## config.mk

```make
export PLATFORM = ihp-sg13g2
export DESIGN_NAME = tdm_demux_1to8
export DESIGN_NICKNAME = d
export VERILOG_FILES = /design/src/rtl/tdm_pkg.sv /design/src/rtl/tdm_slot_counter.sv /design/src/rtl/tdm_demux_1to8.sv
export SDC_FILE = /design/constraint.sdc
export NUM_CORES = 1
export LEC_CHECK = 0
export ABC_CLOCK_PERIOD_IN_PS = 900
export BUFFER_PORTS_ARGS = -buffer_cell sg13g2_buf_2
export CAP_MARGIN = 10
export CORE_MARGIN = 22
export CORE_UTILIZATION = 49
export CTS_BUF_LIST = sg13g2_buf_16
export DETAILED_ROUTE_END_ITERATION = 8
export PLACE_DENSITY = 0.76
export SYNTH_ARGS = -nofsm -noshare
export SYNTH_HDL_FRONTEND = slang
export SYNTH_SLANG_ARGS = --single-unit
```

## constraint.sdc

```tcl
create_clock -name clk -period 0.9 [get_ports clk]
set_input_delay 0.135 -clock clk [delete_from_list [all_inputs] [get_ports clk]]
set_output_delay 0.135 -clock clk [all_outputs]
set_load 0.01 [all_outputs]
```

## src/rtl/tdm_pkg.sv

```systemverilog
// Shared TDM definitions for the 1-to-8 demultiplexer and future 8-to-1 transmitter.
// Macro TDM_DEMUX_PARITY_EN adds a ninth (even-parity) slot to every frame.
package tdm_pkg;

  typedef enum logic {
    IDLE = 1'b0,
    RECV = 1'b1
  } tdm_state_t;

  localparam int TDM_SLOTS = 8;
  localparam int SLOT_W    = $clog2(TDM_SLOTS);

`ifdef TDM_DEMUX_PARITY_EN
  localparam int FRAME_SLOTS = TDM_SLOTS + 1;
`else
  localparam int FRAME_SLOTS = TDM_SLOTS;
`endif

  localparam int CNT_W = $clog2(FRAME_SLOTS);

endpackage

```

## src/rtl/tdm_slot_counter.sv

```systemverilog
// Wrapping slot counter: clear, enable and terminal-count flag.
// clr and en together restart the count at 1 (slot 0 consumed this cycle).
module tdm_slot_counter #(
  parameter int N = 8,
  parameter int W = 3
) (
  input  logic         clk,
  input  logic         rst,
  input  logic         clr,
  input  logic         en,
  output logic [W-1:0] cnt,
  output logic         tc
);

  logic [W-1:0] base;

  // Starting point for this cycle's increment: zero when clearing
  always_comb begin
    base = clr ? '0 : cnt;
  end

  // Counter register; wraps from N-1 back to 0
  always_ff @(posedge clk) begin
    if (rst) begin
      cnt <= '0;
    end else if (en) begin
      cnt <= (base == W'(N - 1)) ? '0 : base + 1'b1;
    end else if (clr) begin
      cnt <= '0;
    end
  end

  assign tc = (cnt == W'(N - 1));

endmodule

```

## src/rtl/tdm_demux_1to8.sv

```systemverilog
// Serial TDM to 8-bit parallel frame demultiplexer with valid/ready output.
// Macro TDM_DEMUX_PARITY_EN: 9-slot frames, slot 8 carries even parity over slots 0-7.
module tdm_demux_1to8
  import tdm_pkg::*;
#(
  parameter bit STRICT_SYNC = 1'b1
) (
  input  logic                 clk,
  input  logic                 rst,
  input  logic                 sin,
  input  logic                 sin_valid,
  input  logic                 frame_sync,
  output logic [TDM_SLOTS-1:0] dout,
  output logic                 dout_valid,
  input  logic                 dout_ready,
  output logic [SLOT_W-1:0]    sel,
  output logic                 sync_err,
  output logic                 overrun,
  output logic                 parity_err
);

  tdm_state_t             state, state_nxt;
  logic [CNT_W-1:0]       cnt;
  logic                   cnt_tc;
  logic                   cnt_clr, cnt_en;
  logic                   load0, store, frame_done, sync_hit;
  logic                   in_data;
  logic [TDM_SLOTS-1:0]   shift_p0;
  logic [TDM_SLOTS-1:0]   frame;

  tdm_slot_counter #(
    .N(FRAME_SLOTS),
    .W(CNT_W)
  ) u_slot_counter (
    .clk(clk),
    .rst(rst),
    .clr(cnt_clr),
    .en (cnt_en),
    .cnt(cnt),
    .tc (cnt_tc)
  );

`ifdef TDM_DEMUX_PARITY_EN
  // Parity slot is the ninth count value; sel reads 0 while it is expected
  assign in_data = ~cnt[SLOT_W];
  assign sel     = in_data ? cnt[SLOT_W-1:0] : '0;
  assign frame   = shift_p0;
`else
  assign in_data = 1'b1;
  assign sel     = cnt;
  assign frame   = {sin, shift_p0[TDM_SLOTS-2:0]};
`endif

  // FSM state register
  always_ff @(posedge clk) begin
    if (rst) begin
      state <= IDLE;
    end else begin
      state <= state_nxt;
    end
  end

  // Next-state and slot-control decode
  always_comb begin
    state_nxt  = state;
    cnt_clr    = 1'b0;
    cnt_en     = 1'b0;
    load0      = 1'b0;
    store      = 1'b0;
    frame_done = 1'b0;
    sync_hit   = 1'b0;
    case (state)
      IDLE: begin
        if (sin_valid && frame_sync) begin
          load0     = 1'b1;
          cnt_clr   = 1'b1;
          cnt_en    = 1'b1;
          state_nxt = RECV;
        end
      end
      RECV: begin
        if (sin_valid) begin
          if (frame_sync) begin
            // Sync at a frame boundary is legal; anywhere else drops the partial frame
            load0    = 1'b1;
            cnt_clr  = 1'b1;
            cnt_en   = 1'b1;
            sync_hit = (cnt != '0);
          end else begin
            store  = 1'b1;
            cnt_en = 1'b1;
            if (cnt_tc) begin
              frame_done = 1'b1;
              if (STRICT_SYNC) begin
                state_nxt = IDLE;
              end
            end
          end
        end
      end
      default: state_nxt = IDLE;
    endcase
  end

  // Slot shift register: slot 0 restarts it, data slots write bit sel
  always_ff @(posedge clk) begin
    if (rst) begin
      shift_p0 <= '0;
    end else if (load0) begin
      shift_p0 <= {{(TDM_SLOTS-1){1'b0}}, sin};
    end else if (store && in_data) begin
      shift_p0[sel] <= sin;
    end
  end

  // Output frame register, handshake and sticky error flags
  always_ff @(posedge clk) begin
    if (rst) begin
      dout       <= '0;
      dout_valid <= 1'b0;
      overrun    <= 1'b0;
      sync_err   <= 1'b0;
    end else begin
      if (sync_hit) begin
        sync_err <= 1'b1;
      end
      if (frame_done) begin
        dout       <= frame;
        dout_valid <= 1'b1;
        if (dout_valid && !dout_ready) begin
          overrun <= 1'b1;
        end
      end else if (dout_valid && dout_ready) begin
        dout_valid <= 1'b0;
      end
    end
  end

`ifdef TDM_DEMUX_PARITY_EN
  // Parity result captured with the frame it belongs to
  always_ff @(posedge clk) begin
    if (rst) begin
      parity_err <= 1'b0;
    end else if (frame_done) begin
      parity_err <= ^{shift_p0, sin};
    end
  end
`else
  assign parity_err = 1'b0;
`endif

endmodule

```

## ihp-sg13g2_excerpts/config.mk

```make
# Excerpt of ihp-sg13g2/config.mk
# A value set with ?= is a default, which the design's own settings replace.
export DONT_USE_CELLS += \
sg13g2_lgcp_1 \
sg13g2_sighold \
sg13g2_slgcp_1 \
sg13g2_dfrbp_2
export MIN_ROUTING_LAYER    ?= Metal2
export MAX_ROUTING_LAYER    ?= Metal5
```

## ihp-sg13g2_excerpts/tech.lef

```lef
# Excerpt of ihp-sg13g2/lef/sg13g2_tech.lef
LAYER Metal1
  TYPE ROUTING ;
  DIRECTION HORIZONTAL ;
  PITCH 0.42 ;
  WIDTH 0.16 ;
END Metal1
LAYER Metal2
  TYPE ROUTING ;
  DIRECTION VERTICAL ;
  PITCH 0.48 ;
  WIDTH 0.20 ;
END Metal2
LAYER Metal3
  TYPE ROUTING ;
  DIRECTION HORIZONTAL ;
  PITCH 0.42 ;
  WIDTH 0.20 ;
END Metal3
LAYER Metal4
  TYPE ROUTING ;
  DIRECTION VERTICAL ;
  PITCH 0.48 ;
  WIDTH 0.20 ;
END Metal4
LAYER Metal5
  TYPE ROUTING ;
  DIRECTION HORIZONTAL ;
  PITCH 0.42 ;
  WIDTH 0.20 ;
END Metal5
# Excerpt of ihp-sg13g2/lef/sg13g2_stdcell.lef
SITE CoreSite
  CLASS CORE ;
  SIZE 0.48 BY 3.78 ;
END CoreSite
```

## ihp-sg13g2_excerpts/setRC.tcl

```tcl
# Excerpt of ihp-sg13g2/setRC.tcl
# Resistance in kohm and capacitance in pF, per um of wire. Final timing uses extracted values instead.
set_layer_rc -layer Metal2 -resistance 2.53519E-03 -capacitance 1.69121E-04
set_layer_rc -layer Metal3 -resistance 1.54329E-03 -capacitance 1.82832E-04
set_layer_rc -layer Metal4 -resistance 6.31424E-04 -capacitance 1.66454E-04
set_layer_rc -layer Metal5 -resistance 6.84051E-04 -capacitance 8.57431E-05
set_wire_rc -signal -resistance 2.07259E-03 -capacitance 1.73072E-04
set_wire_rc -clock -resistance 2.48603E-03 -capacitance 1.44812E-04
```

## ihp-sg13g2_excerpts/cells.lib

```liberty
/* An excerpt, not the whole library; the values are those that the flow read. Cells: for some kinds
   of gate, the type with the most total area after synthesis of run 1. Some cells of the worst
   setup path after synthesis of run 1 are included. Some of that path's arcs have their delay
   table, in full. Other cells, attributes and tables are omitted. */
/* ihp-sg13g2/lib/sg13g2_stdcell_typ_1p20V_25C.lib */
library (sg13g2_stdcell_typ_1p20V_25C) {
  delay_model : table_lookup;
  capacitive_load_unit (1,pf);
  leakage_power_unit : "1pW";
  time_unit : "1ns";
  voltage_unit : "1V";
  input_threshold_pct_fall : 50;
  input_threshold_pct_rise : 50;
  nom_temperature : 25;
  nom_voltage : 1.2;
  output_threshold_pct_fall : 50;
  output_threshold_pct_rise : 50;
  slew_lower_threshold_pct_fall : 20;
  slew_lower_threshold_pct_rise : 20;
  slew_upper_threshold_pct_fall : 80;
  slew_upper_threshold_pct_rise : 80;
  operating_conditions (sg13g2_stdcell_typ_1p20V_25C) {
    process : 1;
    temperature : 25;
    voltage : 1.2;
  }
  lu_table_template (TIMING_DELAY_7x7ds1) {
    variable_1 : input_net_transition;
    variable_2 : total_output_net_capacitance;
  }
  cell (sg13g2_a21oi_1) {
    area : 9.072;
    cell_leakage_power : 114.477;
    pin (Y) {
      direction : "output";
      function : "!((A1*A2)+B1)";
    }
    pin (A1) {
      direction : "input";
      capacitance : 0.00301392;
    }
    pin (A2) {
      direction : "input";
      capacitance : 0.00304949;
    }
    pin (B1) {
      direction : "input";
      capacitance : 0.00287829;
    }
  }
  cell (sg13g2_buf_4) {
    area : 14.5152;
    pin (X) {
      direction : "output";
      function : "A";
      timing () {
        related_pin : "A";
        timing_sense : positive_unate;
        timing_type : combinational;
        cell_fall (TIMING_DELAY_7x7ds1) {
          index_1 ("0.0186, 0.0966, 0.174, 0.3294, 0.6408, 1.263, 2.5074");
          index_2 ("0.001, 0.0936, 0.156, 0.2592, 0.432, 0.72, 1.2");
          values ( \
            "0.0624446, 0.126646, 0.162059, 0.219971, 0.3164, 0.47678, 0.744084", \
            "0.0998451, 0.165055, 0.200625, 0.258456, 0.354944, 0.515315, 0.782426", \
            "0.124525, 0.191821, 0.227359, 0.285247, 0.381483, 0.541902, 0.809068", \
            "0.159644, 0.231784, 0.267445, 0.325087, 0.421314, 0.581694, 0.848629", \
            "0.206049, 0.287523, 0.324136, 0.381138, 0.476863, 0.636349, 0.903047", \
            "0.260422, 0.356317, 0.393672, 0.451581, 0.546171, 0.704788, 0.970741", \
            "0.316414, 0.433542, 0.476436, 0.536923, 0.632485, 0.792146, 1.05667" \
          );
        }
      }
    }
    pin (A) {
      direction : "input";
      capacitance : 0.00370215;
    }
  }
  cell (sg13g2_dfrbpq_1) {
    area : 48.9888;
    cell_leakage_power : 510.516;
    pin (Q) {
      direction : "output";
      function : "IQ";
    }
    pin (CLK) {
      direction : "input";
      capacitance : 0.00276968;
    }
    pin (D) {
      direction : "input";
      capacitance : 0.00141962;
    }
    pin (RESET_B) {
      direction : "input";
      capacitance : 0.00508666;
    }
    ff (IQ,IQN) {
      clear : "RESET_B'";
      clocked_on : "CLK";
      next_state : "D";
    }
  }
  cell (sg13g2_nand2_1) {
    area : 7.2576;
    cell_leakage_power : 81.2456;
    pin (Y) {
      direction : "output";
      function : "!(A*B)";
    }
    pin (A) {
      direction : "input";
      capacitance : 0.00288593;
    }
    pin (B) {
      direction : "input";
      capacitance : 0.00297812;
    }
  }
  cell (sg13g2_o21ai_1) {
    area : 9.072;
    cell_leakage_power : 126.64;
    pin (Y) {
      direction : "output";
      function : "!((A1+A2)*B1)";
      timing () {
        related_pin : "A1";
        timing_sense : negative_unate;
        timing_type : combinational;
        cell_rise (TIMING_DELAY_7x7ds1) {
          index_1 ("0.0186, 0.0966, 0.174, 0.3294, 0.6408, 1.263, 2.5074");
          index_2 ("0.001, 0.0234, 0.039, 0.0648, 0.108, 0.18, 0.3");
          values ( \
            "0.0668415, 0.223627, 0.330984, 0.508018, 0.804765, 1.29807, 2.12143", \
            "0.0953483, 0.256032, 0.363672, 0.540956, 0.837477, 1.33134, 2.15476", \
            "0.113884, 0.283765, 0.391799, 0.569293, 0.86581, 1.36012, 2.18272", \
            "0.14018, 0.334521, 0.447091, 0.626565, 0.923634, 1.41808, 2.24234", \
            "0.177062, 0.419033, 0.545726, 0.737104, 1.04045, 1.5361, 2.35958", \
            "0.230108, 0.545586, 0.69841, 0.92049, 1.25197, 1.76604, 2.59242", \
            "0.311662, 0.729801, 0.929623, 1.20332, 1.59581, 2.17108, 3.04503" \
          );
        }
      }
    }
    pin (A1) {
      direction : "input";
      capacitance : 0.00337155;
    }
    pin (A2) {
      direction : "input";
      capacitance : 0.0033406;
    }
    pin (B1) {
      direction : "input";
      capacitance : 0.00320963;
    }
  }
  cell (sg13g2_or2_1) {
    area : 9.072;
    pin (X) {
      direction : "output";
      function : "(A+B)";
      timing () {
        related_pin : "A";
        timing_sense : positive_unate;
        timing_type : combinational;
        cell_fall (TIMING_DELAY_7x7ds1) {
          index_1 ("0.0186, 0.0966, 0.174, 0.3294, 0.6408, 1.263, 2.5074");
          index_2 ("0.001, 0.0234, 0.039, 0.0648, 0.108, 0.18, 0.3");
          values ( \
            "0.0927283, 0.157376, 0.193404, 0.251186, 0.347438, 0.507274, 0.773598", \
            "0.122088, 0.187558, 0.223618, 0.281505, 0.377676, 0.537585, 0.803749", \
            "0.142595, 0.209748, 0.246085, 0.304107, 0.400403, 0.56034, 0.826462", \
            "0.172335, 0.242905, 0.279786, 0.338107, 0.434607, 0.594686, 0.861024", \
            "0.213307, 0.291009, 0.328787, 0.387454, 0.484162, 0.64445, 0.910705", \
            "0.26711, 0.357022, 0.396859, 0.456482, 0.553222, 0.713341, 0.979829", \
            "0.336375, 0.446058, 0.490839, 0.553883, 0.653295, 0.813734, 1.08136" \
          );
        }
      }
    }
    pin (A) {
      direction : "input";
      capacitance : 0.00246875;
    }
    pin (B) {
      direction : "input";
      capacitance : 0.00229712;
    }
  }
}
```

---- After elaboration in Yosys (flattened, before gate mapping) ----
Cells that the tools add are included.
cells by class
  bitwise logic cells ..................... 1
  reduce and logical (&&, ||, !) cells .... 10
  add/sub/neg operators ................... 1
  magnitude comparators ................... 2
  multiplexer cells ....................... 30
  eq/ne operators ......................... 2
operators by type and width
  kind                                                                count
  two-way mux 1 bit                                                   22
  two-way mux 3 bit                                                   3
  bitwise mux 8 bit                                                   1
  == test 3 bit (second input constant)                               2
  one-hot mux 1 bit (2 select lines)                                  3
  logical AND 1 bit                                                   4
  less-than comparator 3 x 4 -> 1 bit (second input constant)         1
  nonzero test 2 bit                                                  2
  adder 3 x 1 -> 3 bit (second input constant)                        1
  demux 1 bit (select 3 bit)                                          1
  greater-or-equal comparator 3 x 1 -> 1 bit (second input constant)  1
  nonzero test 3 bit                                                  1
  AND reduction 2 bit                                                 1
  OR reduction 2 bit                                                  1
  logical NOT 1 bit                                                   1
  inverter 1 bit                                                      1
storage, ports and cells
  bits in registers ....................... 23

---- Logic depth before layout (Yosys ltp) ----
Gate-level depths: netlist of run 1.
  word-level depth ........................ 7
  mapped depth ............................ 6

---- By module ----
From an unflattened synthesis of run 1, not the netlist that was laid out.
second synthesis, totals
  cell total of the unflattened synthesis .. 117
  area total of the unflattened synthesis .. 1,906.9 µm²
modules (own cells, without submodules)
  module            cells an instance  instances  area an instance (µm²)  sequential area each (µm²)
  tdm_demux_1to8    103                1          1,638.4                 930.8
  tdm_slot_counter  14                 1          268.5                   147.0

---- Worst setup path after synthesis of run 1 ----
Ideal clock, no wire load.
  path kind ............................... flip-flop to flip-flop
  start ................................... register state
  end ..................................... register overrun
  path slack .............................. -18 ps
  cell stages (with the launch flop) ...... 7
  data arrival time ....................... 794 ps
  path buffers ............................ 2
  data required time ...................... 776 ps
  setup time .............................. 124 ps
  cells stage by stage .................... dfrbpq_1 > nand3b_1 > buf_4 > or2_1 > buf_4 > o21ai_1 > nor2b_1
on the way
  word-level cells in the longest chain between the ends .. 2
RTL lines
  item                                  line                   text
  start: declaration                    tdm_demux_1to8.sv:22   tdm_state_t state, state_nxt;
  start signal: assignment              tdm_demux_1to8.sv:59   state <= state_nxt;
  two-way mux 1 bit                     tdm_demux_1to8.sv:72   case (state)
  AND reduction 2 bit (no source line)  -
  end signal: assignment                tdm_demux_1to8.sv:121  overrun <= 1'b0;
  end signal: assignment                tdm_demux_1to8.sv:131  overrun <= 1'b1;
  end: declaration                      tdm_demux_1to8.sv:18   output logic overrun,
Every way passes these cells.
A chain may end at the register's enable or synchronous reset.

---- Final worst setup path of run 1 ----
  start ................................... register u_slot_counter.cnt[2]
  end ..................................... register sync_err
on the way
  word-level cells in the longest chain between the ends .. 4
RTL lines
  item                      line                    text
  start: declaration        tdm_slot_counter.sv:11  output logic [W-1:0] cnt,
  start signal: assignment  tdm_slot_counter.sv:27  cnt <= (base == W'(N - 1)) ? '0 : base + 1'b1;
  nonzero test 3 bit        tdm_demux_1to8.sv:88    sync_hit = (cnt != '0);
  two-way mux 1 bit         tdm_demux_1to8.sv:83    if (frame_sync) begin
  two-way mux 1 bit         tdm_demux_1to8.sv:82    if (sin_valid) begin
  two-way mux 1 bit         tdm_demux_1to8.sv:72
  end signal: assignment    tdm_demux_1to8.sv:122   sync_err <= 1'b0;
  end signal: assignment    tdm_demux_1to8.sv:125   sync_err <= 1'b1;
  end: declaration          tdm_demux_1to8.sv:17    output logic sync_err,
Every way passes these cells.

---- Use of the excerpt's cells after synthesis of run 1 ----
cells by type
  cell type         count  area of all instances (µm²)
  dfrbpq_1          22     1,077.8
  nand2_1           24     174.2
  a21oi_1           13     117.9
  o21ai_1           10     90.7
  buf_4             2      29.0
  or2_1             1      9.1
  other types (17)  45     439.1
  total             117    1,937.8

---- Cell delays on the worst setup path before layout of run 1 ----
Ideal clock, no wire load.
start of the path
  path kind ............................... flip-flop to flip-flop
  launch clock arrival .................... 0.0000 ns
arc by arc
  cell type  arc       transitions   slew at the input (ns)  load capacitance (pF)  arc delay (ns)  output arrival (ns)
  dfrbpq_1   CLK -> Q  rise -> rise  0.0000                  0.0250                 0.2169          0.2169
  nand3b_1   C -> Y    rise -> fall  0.1095                  0.0036                 0.1043          0.3212
  buf_4      A -> X    fall -> fall  0.0627                  0.0262                 0.1012          0.4224
  or2_1      A -> X    fall -> fall  0.0360                  0.0036                 0.1066          0.5290
  buf_4      A -> X    fall -> fall  0.0310                  0.0292                 0.0880          0.6170
  o21ai_1    A1 -> Y   fall -> rise  0.0372                  0.0023                 0.0828          0.6998
  nor2b_1    B_N -> Y  rise -> rise  0.0649                  0.0014                 0.0942          0.7940
at the end point
  data arrival time ....................... 0.7940 ns
  data required time ...................... 0.7756 ns
  path slack .............................. -0.0184 ns

==> results.py, run 1 <==
metrics = {
    "sta": {
        "fanout_violations": 0,
        "finalSetupViolCount": 0,
        "fin_crit_ps": 900,
        "clock_skew_ps": 0.899,
        "rsz0062_at_grt": "yes",
        "final_min_period_over_clock_period_pct": 100,
        "worst_pin_slew_ps": 209,
        "hold_viol": 0,
        "slew-limit-headroom_pct": 91.7,
        "fmax_ghz": 1.11,
        "maxSlewViolCount": 0,
    },
    "worst_hold_path": {
        "hold_class": "input port to register",
        "min-delay-start": "sin",
    },
    "logic_synthesis": {
        "ys_seq_area_share_pct": 55.6,
        "synth_comb_area_leader": "simple AND/OR/NAND/NOR gates",
        "synth_top_area_share_pct": 55.6,
        "yosysUniqueCellTypes": 23,
        "yosys.area.top_type": "dfrbpq_1",
        "syn_avg_cell_area_um2": 16.6,
        "yosys_register_bits": 22,
        "ys_warn_count": 1,
        "syn_inst": 117,
        "netlist_area_mm2": 0.00194,
        "synth_compound_area_share_pct": 12.3,
        "synth_mux_area_share_pct": 0,
        "synth_xor_area_share_pct": 0.749,
        "yosys.area_share.simple_pct": 24.2,
        "synthTopCellsByArea": "dfrbpq_1 56%, nand2_1 9.0%, a21oi_1 6.1%",
    },
    "placement": {
        "portBuffers": 19,
        "dp_cells": 166,
        "globalplace.congestion": 0.487,
        "dp_hpwl_um": 2650,
    },
    "setup_path": {
        "timing.critical_path.from": "u_slot_counter.cnt[2]$_SDFF_PP0_",
        "startpoint_type": "register",
        "critPathRequiredTime_ps": 910,
        "critical_path_class": "register to register",
        "cp-end-kind": "register",
        "cp_data_arrival_time_ps": 910,
        "path_max_fanout": 5,
        "r2r-start": "u_slot_counter.cnt[2]$_SDFF_PP0_",
    },
    "status": {
        "status": "complete, no violations",
    },
    "die": {
        "num_io_pins": 21,
        "dieArea_mm2": 0.0114,
        "core_area_mm2": 0.00377,
        "die_w_um": 107,
        "initial_core_util_pct": 51.3,
        "n_tap_cell": 0,
        "row_count": 16,
        "die_h_um": 107,
    },
    "layout": {
        "final_common_cell": "nand2_1",
        "drive_gt1_share_pct": 22.2,
        "fin_nets": 185,
        "antenna_cells": 0,
        "final_cell_mix": "24 x nand2_1, 22 x tiehi, 21 x buf_2",
        "final_cells": 180,
        "fillers": 185,
        "area_delta_synth_final_pct": 37.5,
    },
    "clock_network": {
        "clk_latency_ps": 130,
        "root_buffer": "buf_16",
        "cts_tree": "built",
        "clock_tree.buffer_depth": 2,
        "clkSinkCount": 22,
        "numCtsBuffers": 5,
        "clkSlewWorstSetupHoldPaths_ps": 20,
        "htree_levels": 2,
    },
    "pwr": {
        "power.density_mw_per_mm2": 962,
        "total_power_mw": 2.56,
        "ir_worst_vdd_mv": 10.5,
        "p_leak_nw": 85.2,
    },
    "global_routing": {
        "grt_use_total_pct": 4.74,
        "grt_max_degree": 9,
        "grt_pass1_vias": 933,
        "antenna_found_initial": 0,
        "grt_pass1_wl_um": 5650,
        "globalRouteOverflowTotal": 0,
    },
    "drt": {
        "wire_per_inst_um": 20.0,
        "dr.pass1.iters": 4,
        "drc": 0,
        "num_vias": 951,
        "avgViaCountPerCell": 5.28,
        "drt-total-wl_um": 3600,
        "antenna_left": 0,
        "drtIter0Drc": 59,
    },
    "run": {
        "max-cap-violations": 0,
    },
}
[synth_stat cells, drive strengths merged]
master,count
nand4,1
xnor2,1
a21oi,13
nand2,24
dfrbpq,22
inv,5
tiehi,1
nand2b,3
o21ai,10
nor3,7
or2,1
nor2,2
and2,1
buf,7
a221oi,2
nand3b,2
nor4,2
nor2b,3
tielo,1
nand3,9
[worst paths after layout]
check	cells after the start	slack, ps	endpoint
min	3	230	shift_p0[3]$_SDFFE_PP0P_
min reg2reg	2	290	shift_p0[3]$_SDFFE_PP0P_
max reg2reg	7	0.2	sync_err$_SDFFE_PP0P_
max	7	0.2	sync_err$_SDFFE_PP0P_
[state kept, by name, summed over array words and instances (netlist names)]
name and cells:
dout 8, u_slot_counter.cnt 3, shift_p0 7, overrun 1, state 1, sync_err 1, dout_valid 1
[what timing repair did]
item / CTS / global route
setup buffers: 0 / 6
setup endpoints to repair: 1 / 18
pin swaps: 0 / 8
hold buffers: 0 / 0
gates resized for setup: 1 / 8
[power breakdown]
group / switching, mW / internal (mW) / total (mW)
clock network: 0.307 / 0.818 / 1.12
logic: 0.0617 / 0.0325 / 0.0942
registers: 0.00578 / 1.34 / 1.35
[kinds of logic (layout without fill, tap and decap cells)]
logic type | after synthesis | in the layout
AO/OA/AOI/OAI | 25 | 25
XOR/XNOR | 1 | 1
buffers and inverters | 12 | 54
flip-flops | 22 | 22
other | 2 | 23
AND/OR/NAND/NOR | 55 | 55
[area by class of cell]
| type | count | area [um2] | share of cell area (%) |
|---|---|---|---|
| clock buffer | 5 | 227 | 8.51 |
| clock inverter | 3 | 16.3 | 0.613 |
| inverter | 5 | 27.2 | 1.02 |
| multi-input combinational | 81 | 751 | 28.2 |
| sequential | 22 | 1090 | 40.7 |
| tie | 23 | 167 | 6.26 |
| timing repair buffer | 41 | 392 | 14.7 |
[per-stage QoR]
stage                     hold WS [ps]  util, %  cell area (um2)  setup slack (ps)  TNS, ps
after global placement             284     61.3             2320              11.1        0
after global routing               245     70.6             2670             -44.7     -473
after detailed placement           287     61.3             2320             -6.92    -13.3
after CTS                          222     68.0             2570              12.6        0
final                              231     70.6             2670             0.185        0
after floorplan                    188        -             2100              9.30        0
[critical path, stage by stage, from the launching register on]
cell and delay (ps):
dfrbpq_2 200, buf_8 90, nor3_2 110, buf_1 100
buf_1 90, buf_1 70, o21ai_1 50, nor2b_1 70
[layer usage]
layer   vias up  GRT usage, %  wire, um
Metal4        0             0        98
Metal1      518             -         -
Metal3       16          6.46      1430
Metal2      417          13.5      2070
Metal5        -             0         0
Power figures use the tool's default switching activity.
==> run 2, diff against run 1 <==
CELL_PAD_IN_SITES_DETAIL_PLACEMENT = 1   (was unset)
CELL_PAD_IN_SITES_GLOBAL_PLACEMENT = 1   (was unset)
CORE_UTILIZATION = 39   (was 49)
PLACE_DENSITY = unset   (was 0.76)
PLACE_DENSITY_LB_ADDON = 0.1   (was unset)
==> run 2 against run 1 <==
Compared with the run above:
- the run now ends with negative setup slack unresolved
- largest power group unchanged
- die area rose by 15%
- wire length rose by 18%
- clock power barely moved
- count of clock-buffer cells in the layout did not move
- power rose by 0.72%
- sequential share of layout area fell by 1.7 points
- critical path type unchanged
- fmax fell by 1.6%
- design area rose by 4.4%
- highest routed layer unchanged
- final cell count rose by 6.1%
- combinational power rose by 4.0%
- utilization fell by 12 points
- sequential cell count did not move
==> results.py, run 2 (synthesis gave the netlist of run 1 again) <==
metrics = {
    "clock_network": {
        "clkSinkCount": 22,
        "hold_buffers": 0,
        "numCtsBuffers": 5,
        "root_buffer": "buf_16",
        "clk_latency_ps": 130,
        "clock_tree.buffer_depth": 2,
        "htree_levels": 2,
        "cts_tree": "built",
        "clkSlewWorstSetupHoldPaths_ps": 20,
    },
    "worst_hold_path": {
        "hold_class": "input port to register",
    },
    "drt": {
        "antenna_left": 0,
        "drc": 0,
        "avgViaCountPerCell": 5.14,
        "num_vias": 982,
        "drtIter0Drc": 15,
        "dr.pass1.iters": 4,
        "wire_per_inst_um": 22.3,
        "drt-total-wl_um": 4260,
    },
    "global_routing": {
        "globalRouteOverflowTotal": 0,
        "grt_use_total_pct": 4.49,
        "grt_pass1_wl_um": 6310,
        "antenna_found_initial": 0,
        "grt_max_degree": 9,
        "grt_pass1_vias": 1022,
    },
    "die": {
        "num_io_pins": 21,
        "die_h_um": 114,
        "row_count": 18,
        "initial_core_util_pct": 40.6,
        "n_tap_cell": 0,
        "core_area_mm2": 0.00477,
        "die_w_um": 114,
        "dieArea_mm2": 0.0131,
    },
    "pwr": {
        "switchingPower_mw": 0.392,
        "intPower_mw": 2.19,
        "p_leak_nw": 121,
        "p_clk_share_pct": 44.1,
        "ir_worst_vdd_mv": 10.3,
        "swShare_pct": 15.2,
        "power.density_mw_per_mm2": 929,
        "power_frac_comb_pct": 3.8,
        "power_frac_seq_pct": 52.1,
        "total_power_mw": 2.58,
    },
    "sta": {
        "rsz0062_at_grt": "yes",
        "finalWorstSetupSlack_ps": -14.2,
        "clock_skew_ps": 1.50,
        "slew-limit-headroom_pct": 91.9,
        "hold_viol": 0,
        "fin_crit_ps": 914,
        "finalSetupViolCount": 1,
        "worst_pin_slew_ps": 204,
        "fmax_ghz": 1.09,
        "maxSlewViolCount": 0,
        "fanout_violations": 0,
        "final_min_period_over_clock_period_pct": 102,
    },
    "placement": {
        "dp_cells": 173,
        "portBuffers": 19,
        "globalplace.congestion": 0.471,
        "dp_slack_ps": -63.8,
        "dp_hpwl_um": 2990,
    },
    "setup_path": {
        "critical_path_class": "register to register",
        "path_max_fanout": 7,
        "startpoint_type": "register",
        "cp-end-kind": "register",
        "critPathRequiredTime_ps": 920,
        "cp_data_arrival_time_ps": 930,
    },
    "layout": {
        "largest_reg_flops": 8,
        "largest_registers": "dout x8, shift_p0 x7, u_slot_counter.cnt x3",
        "final_cell_mix": "25 x buf_1, 24 x buf_2, 22 x tiehi",
        "final_common_cell": "buf_1",
        "fin_util_pct": 58.3,
        "antenna_cells": 0,
        "final_cells": 191,
        "area_delta_synth_final_pct": 43.5,
        "top_register": "dout",
        "fin_nets": 196,
        "fillers": 333,
        "drive_gt1_share_pct": 26.7,
    },
    "status": {
        "violations": "negative setup slack",
        "status": "finished, violations left",
    },
    "run": {
        "max-cap-violations": 0,
    },
}
-- run 2: layout make-up --
cell class | count | area (um2) | area share, %
Inverter | 5 | 27.2 | 0.978
Timing Repair Buffer | 52 | 461 | 16.6
Clock inverter | 3 | 16.3 | 0.587
Multi-Input combinational cell | 81 | 798 | 28.7
Sequential cell | 22 | 1090 | 39.0
Clock buffer | 5 | 227 | 8.15
Tie cell | 23 | 167 | 6.00
-- run 2: worst max-delay path, cell delays in order, from the launching register on --
cell	delay, ps
dfrbpq_2	210
buf_1	120
nand4_1	200
xnor2_1	150
and2_1	120
-- run 2: timing repair --
item	4_1_cts	5_1_grt
pin swaps	2	9
resized for setup	1	18
endpoints found under the setup margin	4	17
setup buffers	1	9
gates cloned	0	0
-- run 2: layer usage --
layer | global-route usage, % | vias up | wire length, um
Metal5 | 0 | - | 0
Metal4 | 0 | 0 | 48
Metal3 | 6.42 | 11 | 1630
Metal2 | 12.3 | 429 | 2590
Metal1 | - | 542 | -
-- run 2: metrics by stage --
step / hold WS (ps) / TNS [ps] / instance area [um2]
floorplan: 188 / 0 / 2100
global placement: 284 / -15.1 / 2370
detailed placement: 287 / -201 / 2370
CTS: 219 / -26.3 / 2630
global route: 236 / -612 / 2780
finish: 224 / -14.2 / 2780
-- run 2: final timing paths --
path         slack (ps)                               end  cells past startpoint                        startpoint
max                 -10  u_slot_counter.cnt[2]$_SDFF_PP0_                      4  u_slot_counter.cnt[0]$_SDFF_PP0_
max reg2reg         -10  u_slot_counter.cnt[2]$_SDFF_PP0_                      4  u_slot_counter.cnt[0]$_SDFF_PP0_
min reg2reg         290              dout[1]$_SDFFE_PP0P_                      2              dout[1]$_SDFFE_PP0P_
min                 220           dout_valid$_SDFFE_PP0P_                      3                        dout_ready
-- run 2: power groups by stage --
stage	registers, mW	logic, mW	clock network (mW)
CTS	1.35	0.0841	1.16
detailed placement	1.36	0.0826	0
global placement	1.36	0.0804	0
floorplan	1.36	0.0495	0
global route	1.35	0.111	1.19
finish	1.35	0.0980	1.14
